===== src/rtl/arb_request_agent.sv =====
// arb_request_agent
//   Requester-side agent for a 3-way fixed-priority grant arbiter.
//   Each channel queues jobs in a pending counter, raises r[i] while it
//   wants or holds the bus, and runs one BURST_LEN-beat transfer per job
//   on the grants it receives. Protocol anomalies are latched in sticky
//   flags until reset.
//
// Ports
//   clk           clock
//   resetn        synchronous, active-low reset
//   job_valid[i]  push one job onto channel i
//   job_ready[i]  channel i pending counter is not full
//   r[i]          request to arbiter (decoded from registered state only)
//   g[i]          grant from arbiter (lags r by one cycle)
//   xfer[i]       a beat is performed on channel i this cycle
//   done[i]       this beat is the last of the burst
//   err_preempt   sticky: grant withdrawn mid-burst
//   err_timeout   sticky: request waited TIMEOUT cycles without grant
//   err_multi     sticky: more than one grant bit high in a cycle
//   err_spurious  sticky: grant seen on an idle channel outside the lag slot
module arb_request_agent #(
    parameter int unsigned BURST_LEN = 4,
    parameter int unsigned CNT_W     = 3,
    parameter int unsigned TIMEOUT   = 15
) (
    input  logic       clk,
    input  logic       resetn,
    input  logic [3:1] job_valid,
    output logic [3:1] job_ready,
    output logic [3:1] r,
    input  logic [3:1] g,
    output logic [3:1] xfer,
    output logic [3:1] done,
    output logic [3:1] err_preempt,
    output logic [3:1] err_timeout,
    output logic       err_multi,
    output logic [3:1] err_spurious
);

    localparam int unsigned     BEAT_W    = (BURST_LEN > 1) ? $clog2(BURST_LEN) : 1;
    localparam logic [BEAT_W-1:0] LAST_BEAT = BEAT_W'(BURST_LEN - 1);
    localparam logic [7:0]      TIMEOUT_C = 8'(TIMEOUT);
    localparam logic [CNT_W-1:0] PEND_FULL = '1;

    typedef enum logic [1:0] {
        ST_IDLE,
        ST_REQ,
        ST_XFER
    } state_t;

    logic err_multi_q;

    for (genvar i = 1; i <= 3; i++) begin : g_ch
        state_t            state_q;
        logic [CNT_W-1:0]  pend_q;
        logic [CNT_W-1:0]  pend_d;
        logic [BEAT_W-1:0] beat_q;
        logic [7:0]        wait_q;
        logic              just_done_q;
        logic              preempt_q;
        logic              timeout_q;
        logic              spurious_q;
        logic              active;
        logic              ready_c;
        logic              xfer_c;
        logic              done_c;
        logic              push;

        always_comb begin
            active  = (state_q != ST_IDLE);
            ready_c = (pend_q != PEND_FULL);
            xfer_c  = g[i] & active;
            done_c  = xfer_c & (beat_q == LAST_BEAT);
            push    = job_valid[i] & ready_c;
            pend_d  = pend_q;
            if (push && !done_c) begin
                pend_d = pend_q + CNT_W'(1);
            end else if (done_c && !push && (pend_q != '0)) begin
                pend_d = pend_q - CNT_W'(1);
            end
        end

        always_ff @(posedge clk) begin
            if (!resetn) begin
                state_q     <= ST_IDLE;
                pend_q      <= '0;
                beat_q      <= '0;
                wait_q      <= '0;
                just_done_q <= 1'b0;
                preempt_q   <= 1'b0;
                timeout_q   <= 1'b0;
                spurious_q  <= 1'b0;
            end else begin
                pend_q      <= pend_d;
                just_done_q <= done_c;
                // A grant in the first idle cycle after done is the arbiter's
                // one-cycle lag; any later idle grant is unexpected.
                if (g[i] && (state_q == ST_IDLE) && !just_done_q) begin
                    spurious_q <= 1'b1;
                end
                case (state_q)
                    ST_IDLE: begin
                        if (pend_q != '0) begin
                            state_q <= ST_REQ;
                        end
                    end
                    ST_REQ: begin
                        if (g[i]) begin
                            wait_q <= '0;
                            if (BURST_LEN == 1) begin
                                state_q <= ST_IDLE;
                            end else begin
                                state_q <= ST_XFER;
                                beat_q  <= BEAT_W'(1);
                            end
                        end else begin
                            if (wait_q < TIMEOUT_C) begin
                                wait_q <= wait_q + 8'd1;
                            end
                            if (wait_q >= TIMEOUT_C - 8'd1) begin
                                timeout_q <= 1'b1;
                            end
                        end
                    end
                    ST_XFER: begin
                        if (g[i]) begin
                            if (beat_q == LAST_BEAT) begin
                                state_q <= ST_IDLE;
                                beat_q  <= '0;
                            end else begin
                                beat_q <= beat_q + BEAT_W'(1);
                            end
                        end else begin
                            preempt_q <= 1'b1;
                        end
                    end
                    default: state_q <= ST_IDLE;
                endcase
            end
        end

        assign job_ready[i]    = ready_c;
        assign r[i]            = active;
        assign xfer[i]         = xfer_c;
        assign done[i]         = done_c;
        assign err_preempt[i]  = preempt_q;
        assign err_timeout[i]  = timeout_q;
        assign err_spurious[i] = spurious_q;
    end

    always_ff @(posedge clk) begin
        if (!resetn) begin
            err_multi_q <= 1'b0;
        end else if ((g[1] & g[2]) | (g[1] & g[3]) | (g[2] & g[3])) begin
            err_multi_q <= 1'b1;
        end
    end

    assign err_multi = err_multi_q;

endmodule


===== config.mk =====
export PLATFORM = asap7
export DESIGN_NAME = arb_request_agent
export DESIGN_NICKNAME = d
export VERILOG_FILES = /design/src/rtl/arb_request_agent.sv
export SDC_FILE = /design/constraint.sdc
export NUM_CORES = 1
export LEC_CHECK = 0
export BUFFER_PORTS_ARGS = -buffer_cell BUFx2_ASAP7_75t_R
export CAP_MARGIN = 30
export CORE_UTILIZATION = 40
export CORNER = BC
export CTS_CLUSTER_DIAMETER = 15
export DETAILED_ROUTE_END_ITERATION = 16
export MAX_ROUTING_LAYER = M5
export PLACE_DENSITY = 0.63
export SYNTH_ARGS = -nofsm -noshare
export SYNTH_HDL_FRONTEND = slang
export SYNTH_SLANG_ARGS = --single-unit

===== constraint.sdc =====
# times in ps, capacitances in fF
create_clock -name clk -period 167 [get_ports clk]
set_input_delay 16.7 -clock clk [delete_from_list [all_inputs] [get_ports clk]]
set_output_delay 16.7 -clock clk [all_outputs]
set_load 1 [all_outputs]

==> results of run 1 <==
worst paths after layout:
| path | startpoint | to | slack (ps) | cells past startpoint |
|---|---|---|---|---|
| setup / recovery | g_ch[2].state_q[1] | done[2] | -18 | 5 |
| hold / removal | job_valid[1] | g_ch[1].pend_q[2] | 6 | 4 |
| setup reg to reg | g_ch[2].state_q[1] | g_ch[2].pend_q[1] | -13 | 7 |
| hold reg to reg | g_ch[2].wait_q[7] | g_ch[2].wait_q[7] | 37 | 1 |
power breakdown:
group / leakage (uW) / switching, uW / internal [uW] / total (uW)
registers: 0.00969 / 12.6 / 546 / 559
clock network: 0.00176 / 202 / 302 / 505
logic: 0.0259 / 103 / 111 / 214
total: 0.0373 / 318 / 960 / 1280
metal layers:
| metal | GRT usage, % | up-vias | share of wire, % |
|---|---|---|---|
| M7 | - | - | 0 |
| M1 | - | 1262 | - |
| M5 | 2.02 | 0 | 2.2 |
| M3 | 11.3 | 93 | 47 |
| M6 | - | 0 | 0 |
| M4 | 1.88 | 24 | 5.0 |
| M2 | 14.2 | 1565 | 45 |
state kept, by name, summed over array words and instances, names as in the netlist:
| register | count |
|---|---|
| g_ch.wait_q | 24 |
| g_ch.pend_q | 9 |
| g_ch.beat_q | 6 |
| g_ch.state_q | 6 |
| g_ch.just_done_q | 3 |
| g_ch.preempt_q | 3 |
| g_ch.spurious_q | 3 |
| g_ch.timeout_q | 3 |
| err_multi | 1 |
kinds of logic after synthesis:
logic type                 Yosys count  share of synthesized area, %
AOI/OAI and AO/OA                   79                          21.1
DFF                                 58                          39.6
adders and majority gates            1                         0.307
xor gates and xnor gates             4                          1.50
buffers and inverters               83                          11.9
and+or+nand+nor                    118                          25.7
area by class of cell:
class	count	area [um^2]	share of cell area, %
clock buffer	15	2.03	3.87
clock inverter	1	0.0729	0.139
inverter	47	2.23	4.26
multi-input combinational	202	21.2	40.6
sequential	58	17.0	32.4
tap	74	2.16	4.12
timing repair buffer	84	7.65	14.6
cells in the final DEF (no fill, tap or decap), types with 2 or more instances in the layout:
cell / instances
AND4x1: 15
AND2x2: 5
OR4x2: 4
OR2x2: 5
INVx3: 5
NOR2x2: 2
AO221x1: 2
INVx1: 41
BUFx12: 3
DFFHQNx2: 4
AND3x1: 18
OR4x1: 5
NOR2x1: 19
AO21x1: 16
OA21x2: 24
AOI211x1: 6
BUFx4f: 2
OR3x1: 22
DFFHQNx1: 54
AOI21x1: 13
BUFx3: 50
OA31x2: 2
AND2x4: 8
OA211x2: 7
XNOR2x2: 3
BUFx2: 32
NAND2x1: 12
OAI21x1: 8
BUFx6f: 11
repair_timing:
| action | in CTS | in global routing |
|---|---|---|
| resized for setup | 24 | 16 |
| hold buffers | 1 | 0 |
| setup buffers | 7 | 7 |
| gates cloned | 0 | 0 |
| setup endpoints to repair | 5 | 19 |
| endpoints found under the hold margin | 3 | 0 |
| pin swaps | 7 | 9 |
tightest hold or removal path, stage by stage:
cell and delay, ps:
BUFx2 14, NAND2x1 14, OAI21x1 7, AND4x1 12
metrics by stage:
| stage | cell area (um^2) | TNS (ps) | setup WS, ps |
|---|---|---|---|
| after floorplan | 43.0 | -50.5 | -9.95 |
| after global placement | 48.0 | 0 | 2.66 |
| after detailed placement | 48.0 | 0 | 0.567 |
| after CTS | 51.2 | -108 | -22.6 |
| after global routing | 52.3 | -162 | -24.6 |
| final | 52.3 | -88.0 | -17.7 |
==> metrics.txt, run 1 <==
post-route antenna net violation count=0; Critical Path Slowest Stage Cell=DFFHQNx2; Crit Path Max Fanout=2; sequential-to-total area share from yosys stat=roughly two fifths; Residual DRC=0; Rel. slew slack=82.4%; M3 routed WL=~340 um; CP Class=reg -> out; Mapped Nets=between 300 and 400; diode count=0; overall die area=152 um^2; Inst Count DP=between 400 and 500; Commonest cells post-synth=DFFHQNx1, INVx1, BUFx2; DP HPWL=between 500 and 600 um; cell family with most CP delay=simple AND/OR/NAND/NOR gates; vias in the first global route=2853; LEAKAGE=0.0373 uW; CORE AREA=a little over 100 um^2; status=finished, violations left; Pwr per Cell Area=roughly 24000 mW/mm^2; CP Data Arrival Time=168 ps; leading area contributor after synthesis=DFFHQNx1; Worst VDD drop=roughly 8.0 mV; Via-to-Cell Ratio=~6.1; Hold WS=5.56 ps; Cell Area, Synth=approximately 43 um^2; count leader, synth=DFFHQNx1; TritonRoute pass-1 iters=2; Clock Latency Late Sink=approximately 45 ps; largest net degree at the start of global routing=13; clock tree buffer depth=2; Area Overhead vs Synth=22.4%; share of cells above drive strength 1=between 40% and 50%; Worst Hold Class=in -> reg; final setup violation count=8; M2 WL=around 320 um; unrepaired setup endpoints after global routing=true; GR Overflow Total=0; final hold vios=0; initial core utilization=a little over two fifths; Buf/Inv on CP=3; Net count, final=roughly 400; synth top area cells=DFFHQNx1, OA21x2, BUFx2, INVx1, OR3x1; Yosys warnings=1; PortBufs=29; Final min period=approximately 180 ps; worst-margin pin slew=approximately 56 ps; post-DR wirelength/cell=between 1 and 1.5 um; main flop type after synthesis=DFFHQNx1; post-synth top area share=39.6%; Setup Skew=roughly 4.1 ps; Finished Layout Cells=about 480; Die Wd=roughly 12 um; row count=37; fin crit share=111%; maxcap violations=0; syn avg cell area=about 0.12 um^2; Critical Path RT=between 150 and 200 ps; Worst-path clk slew=around 24 ps; Final Slew Violations=0; H-tree lvl count=3; post-layout util=between 50% and 60%; Worst Setup End Kind=primary output; final worst setup slack=-17.7 ps; Async S/R FF share, synth=0%; Syn Inst Count=~340; failing checks=setup timing; Final Power=approximately 1300 uW; Synth cell types=33; Total GRT Usage=~8%; CTS tree=built; worst path cell trace=AND2x4 -> OR4x2 -> BUFx6f -> INVx3 -> BUFx3; TritonCTS buffer count=9; fillcell total=544; Startpoint Class=flip-flop; fmax=5420 MHz; # IOs=30; Yosys reg bits=a little under 60; Iter 0 DRT Violations=between 50 and 60; crit-path max cell delay=approximately 46 ps; CTS sink cnt=between 50 and 60; Detailed Route WL=714 um; routed wl M4=36 um; GPL Wtd Cong=between 0.5 and 0.6; root buf cell=BUFx2; Die Y=about 12 um; vias=a little under 3000; global-route wire length before repair=between 1 and 1.5 mm
(Power assumes the default switching activity.)
==> inputs of run 2 (changes only) <==
Settings changed: BUFFER_PORTS_ARGS -buffer_cell BUFx2_ASAP7_75t_R to not set, DONT_BUFFER_PORTS set to 1, PLACE_DENSITY 0.63 to 0.61.
==> run 2 against run 1 <==
Against the previous run:
- the flow still finishes with violations (setup timing)
- clock power is 35% lower
- final cell count down 5.0%
- worst hold slack lost 2.0 ps
- combinational power fell by 13%
- core utilization is 3.6 points lower
==> metrics.txt, run 2 (synthesized netlist as in run 1, its figures left out) <==
# IOs=30 (unchanged); initial core utilization=41.7% (unchanged); final worst setup slack=-10.0 ps (was -17.7 ps); Die Wd=12.3 um (unchanged); Worst-path clk slew=23 ps (was 24 ps); TritonRoute pass-1 iters=4 (was 2); Iter 0 DRT Violations=29 (was 59); CTS sink cnt=58 (unchanged); Worst Setup End Kind=primary output (unchanged); worst path cell trace=AND2x4 -> OR4x2 -> INVx2 -> BUFx3 (was AND2x4 -> OR4x2 -> BUFx6f -> INVx3 -> BUFx3); CTS tree=built (unchanged); Clock Latency Late Sink=44 ps (was 45 ps); Net count, final=387 (was 410); post-DR wirelength/cell=1.54 um (was 1.48 um); worst-margin pin slew=106 ps (was 56.4 ps); Detailed Route WL=706 um (was 714 um); Area Overhead vs Synth=13.8% (was 22.4%); Top reg by flops=g_ch.wait_q (unchanged); global-route wire length before repair=1.19 mm (was 1.21 mm); unrepaired setup endpoints after global routing=true (unchanged); Worst VDD drop=8.20 mV (was 8.01 mV); CP Class=reg -> out (unchanged); post-route antenna net violation count=0 (unchanged); Final Power=1070 uW (was 1280 uW); Rel. slew slack=67.0% (was 82.4%); fmax=5650 MHz (was 5420 MHz); TritonCTS buffer count=9 (unchanged); H-tree lvl count=3 (unchanged); GR Overflow Total=0 (unchanged); LEAKAGE=0.0325 uW (was 0.0373 uW); Final Slew Violations=0 (unchanged); fillcell total=525 (was 544); share of cells above drive strength 1=38.1% (was 42.5%); Critical Path Slowest Stage Cell=DFFHQNx1 (was DFFHQNx2); crit-path max cell delay=42 ps (was 46 ps); GPL Wtd Cong=0.547 (was 0.572); failing checks=setup timing (unchanged); final setup violation count=7 (was 8); row count=37 (unchanged); maxcap violations=0 (unchanged); Residual DRC=0 (unchanged); Critical Path RT=150 ps (about the same); Pwr per Cell Area=22000 mW/mm^2 (was 24400 mW/mm^2); root buf cell=BUFx2 (unchanged); Crit Path Max Fanout=4 (was 2); Via-to-Cell Ratio=6.29 (was 6.12); CP Data Arrival Time=160 ps (was 168 ps); final hold vios=0 (unchanged); DP HPWL=497 um (was 516 um); fin crit share=106% (was 111%); diode count=0 (unchanged); Die Y=12.3 um (unchanged); Largest register FFs=24 (unchanged); commonest non-fill, non-tap cell in the layout=DFFHQNx1 (unchanged); pre-CTS setup slack=1.53 ps (was 0.567 ps); Largest regs=g_ch.wait_q (24), g_ch.pend_q (9) (unchanged); Startpoint Class=flip-flop (unchanged); PortBufs=0 (was 29); Setup Skew=4.07 ps (was 4.09 ps); vias in the first global route=2755 (was 2853); Final min period=177 ps (was 185 ps); CORE AREA=102 um^2 (unchanged); setup TNS=-48.2 ps (was -88.0 ps); Worst Hold Class=in -> reg (unchanged); most frequent cells in the layout=DFFHQNx1, INVx1, BUFx3 (was DFFHQNx1, BUFx3, INVx1); clock tree buffer depth=2 (unchanged); largest net degree at the start of global routing=38 (was 13); overall die area=152 um^2 (unchanged); vias=2873 (was 2944); Total GRT Usage=7.76% (was 7.82%); status=finished, violations left (unchanged); post-layout util=47.5% (was 51.1%)
run 2: cell count changes in the layout (fill, tap and decap cells not counted), sizes merged:
cell,before,now
BUF,99,74
INV,48,49
run 2: final cells by class:
type	count	area (um^2)	share of cell area (%)
clock buffer	13	1.11	2.28
clock inverter	2	0.146	0.300
inverter	47	2.14	4.41
multi-input combinational	202	21.0	43.2
sequential	58	16.9	34.8
tap	74	2.16	4.44
timing repair buffer	61	5.16	10.6
run 2: final timing paths:
check,start,end,slack [ps],cells after the start
min,job_valid[1],g_ch[1].pend_q[0],4,3
max,g_ch[3].state_q[0],done[3],-10,4
min reg2reg,g_ch[3].wait_q[4],g_ch[3].wait_q[4],37,1
max reg2reg,g_ch[3].state_q[1],g_ch[3].pend_q[0],-9,6
run 2: what timing repair did:
item	in CTS	in global routing
endpoints found under the setup margin	3	12
resized for setup	6	2
hold endpoints to repair	58	3
setup buffers	3	2
hold buffers	18	2
pin swaps	5	8
run 2: where the power goes:
part	switching [uW]	internal, uW	total, uW
Sequential	11.8	546	558
Combinational	95.0	92.3	187
Clock	186	140	326
run 2: stage by stage:
step / hold slack, ps / cells / cell area, um^2
after floorplan: 26.8 / 343 / 43.0
after global placement: 20.6 / 418 / 45.4
after detailed placement: 20.6 / 418 / 45.4
after CTS: 0.585 / 453 / 48.3
after global routing: 1.55 / 457 / 48.7
final: 3.56 / 457 / 48.7
run 2: layer usage:
layer / vias to the layer above / wire (um) / track usage (%) / part of all wire [%]
M5: 0 / 18 / 1.31 / 2.5
M1: 1215 / - / - / -
M7: - / 0 / - / 0
M2: 1534 / 307 / 13.7 / 43
M6: 0 / 0 / - / 0
M4: 26 / 55 / 2.75 / 7.8
M3: 98 / 324 / 11.3 / 46
run 2: worst max-delay path: cells and delay by family (launching register included):
| kind | cells | cell delay (ps) |
|---|---|---|
| and+or+nand+nor | 2 | 53 |
| DFF | 1 | 42 |
| buffers and inverters | 2 | 21 |
==> inputs of run 3 (changes only) <==
Settings changed: TNS_END_PERCENT set to 5.
==> run 3 against run 2 <==
Against the previous run:
- the flow still finishes with violations (setup timing)
- fmax shrank 5.1%
- global-route usage shrank 0.13 points
- worst setup slack lost 9.6 ps
- clock skew shrank 0.57 ps
- highest routed layer unchanged
==> metrics.txt, run 3 (synthesized netlist as in run 1, its figures left out) <==
Setup Skew=3.50 ps (was 4.07 ps); Via-to-Cell Ratio=6.35 (was 6.29); worst-margin pin slew=106 ps (about the same); CP Class=reg -> out (unchanged); PortBufs=0 (unchanged); Worst Setup End Kind=primary output (unchanged); Final Power=1080 uW (was 1070 uW); Top reg by flops=g_ch.wait_q (unchanged); Hold WS=4.88 ps (was 3.56 ps); status=finished, violations left (unchanged); switching pwr=308 uW (was 293 uW); Startpoint Class=flip-flop (unchanged); worst r2r src=g_ch[3].state_q[1] (unchanged); Crit Path Max Fanout=2 (was 4); CORE AREA=102 um^2 (unchanged); Seq pwr share=51.5% (was 52.1%); hold-critical path depth=3 (unchanged); fillcell total=521 (was 525); final worst setup slack=-19.6 ps (was -10.0 ps); pre-CTS setup slack=0.914 ps (was 1.53 ps); final hold vios=0 (unchanged); Final Slew Violations=0 (unchanged); Die Y=12.3 um (unchanged); Worst VDD drop=7.02 mV (was 8.20 mV); unrepaired setup endpoints after global routing=true (unchanged); commonest non-fill, non-tap cell in the layout=DFFHQNx1 (unchanged); Pwr per Cell Area=22700 mW/mm^2 (was 22000 mW/mm^2); maxcap violations=0 (unchanged); GR Overflow Total=0 (unchanged); share of cells above drive strength 1=36.3% (was 38.1%); # IOs=30 (unchanged); fmax=5360 MHz (was 5650 MHz); global-route wire length before repair=1.15 mm (was 1.19 mm); Clock Latency Late Sink=45 ps (was 44 ps); CP Data Arrival Time=170 ps (was 160 ps); post-route antenna net violation count=0 (unchanged); Critical Path RT=150 ps (about the same); Detailed Route WL=693 um (was 706 um); TritonRoute pass-1 iters=2 (was 4); GPL Wtd Cong=0.518 (was 0.547); Largest regs=g_ch.wait_q (24), g_ch.pend_q (9) (unchanged); final setup violation count=7 (unchanged); H-tree lvl count=3 (unchanged); Iter 0 DRT Violations=38 (was 29); diode count=0 (unchanged); Largest register FFs=24 (unchanged); cells on worst reg2reg path=6 (unchanged); CTS tree=built (unchanged); most frequent cells in the layout=DFFHQNx1, INVx1, BUFx3 (unchanged); row count=37 (unchanged); clock tree buffer depth=2 (unchanged); Residual DRC=0 (unchanged); LEAKAGE=0.0316 uW (was 0.0325 uW); Reg2Reg Capture Point=g_ch[3].pend_q[0] (unchanged); setup TNS=-69.1 ps (was -48.2 ps); vias in the first global route=2678 (was 2755); Clock power frac=32.1% (was 30.4%); Int Pwr=776 uW (was 778 uW); Comb power frac=16.4% (was 17.5%); worst reg2reg setup slack=-9 ps (about the same); Final min period=187 ps (was 177 ps); fin crit share=112% (was 106%); DP HPWL=496 um (was 497 um); post-DR wirelength/cell=1.55 um (was 1.54 um); CTS sink cnt=58 (unchanged); Net count, final=375 (was 387); Worst Hold Class=in -> reg (unchanged); initial core utilization=41.7% (unchanged); root buf cell=BUFx2 (unchanged); largest net degree at the start of global routing=38 (unchanged); TritonCTS buffer count=9 (unchanged); vias=2831 (was 2873); overall die area=152 um^2 (unchanged); failing checks=setup timing (unchanged); Worst Hold Path EP=g_ch[2].pend_q[1] (was g_ch[1].pend_q[0]); sw frac=28.4% (was 27.3%); Die Wd=12.3 um (unchanged); Area Overhead vs Synth=11.8% (was 13.8%); Hold Crit Start=job_valid[2] (was job_valid[1]); Total GRT Usage=7.64% (was 7.76%); Rel. slew slack=66.9% (was 67.0%); Worst-path clk slew=23 ps (about the same)
run 3: cell types whose count changed in the layout (fill, tap and decap cells not counted), sizes merged:
cell / change
BUF: -13
INV: +2
run 3: repair_timing:
item / in CTS / in global routing
hold endpoints to repair: 58 / 1
pin swaps: 3 / 3
gates resized for setup: 1 / 5
hold buffers: 10 / 1
setup endpoints to repair: 4 / 13
setup buffers: 2 / 0
run 3: area by class of cell:
class	instances	area [um^2]	share of cell area, %
inverters	47	2.14	4.48
multi-input cells	202	21.0	43.9
clock buffers	12	1.08	2.26
clock inverters	4	0.292	0.610
well taps	74	2.16	4.51
flip-flops and latches	58	16.9	35.4
repair buffers	49	4.18	8.76
run 3: metrics by stage:
stage,utilization [%],instances,cell area [um^2]
after detailed placement,44.2,417,45.3
final,46.6,446,47.8
after global routing,46.6,446,47.8
after floorplan,-,343,43.0
after global placement,44.2,417,45.3
after CTS,46.4,445,47.6
run 3: worst max-delay path by stage:
stage / start / end / slack [ps] / cells after the start
floorplan: g_ch[3].state_q[0] / g_ch[3].pend_q[0] / -10 / 6
global placement: g_ch[3].state_q[0] / g_ch[3].pend_q[0] / 2 / 5
detailed placement: g_ch[1].state_q[0] / g_ch[1].pend_q[1] / 0.9 / 6
CTS: g_ch[3].state_q[1] / done[3] / -22 / 5
global route: g_ch[3].state_q[1] / done[3] / -28 / 5
finish: g_ch[3].state_q[1] / done[3] / -20 / 5
run 3: power by group through the flow:
stage               Combinational, uW  Clock [uW]  Sequential [uW]
floorplan                         155           0              580
global placement                  159           0              579
detailed placement                160           0              580
CTS                               177         353              558
global route                      188         369              559
finish                            178         348              558
run 3: layer usage:
layer / global-route usage (%) / wire, um / vias up
M7: - / 0 / -
M6: - / 0 / 0
M5: 2.46 / 26 / 0
M4: 1.88 / 39 / 27
M3: 11.1 / 320 / 96
M2: 13.3 / 307 / 1516
M1: - / - / 1192
run 3: worst max-delay path, cell delays in order, from the launching register on:
cell and delay [ps]:
DFFHQNx1 43, AND2x4 17, OR4x2 33, BUFx3 15
INVx2 5, BUFx3 11
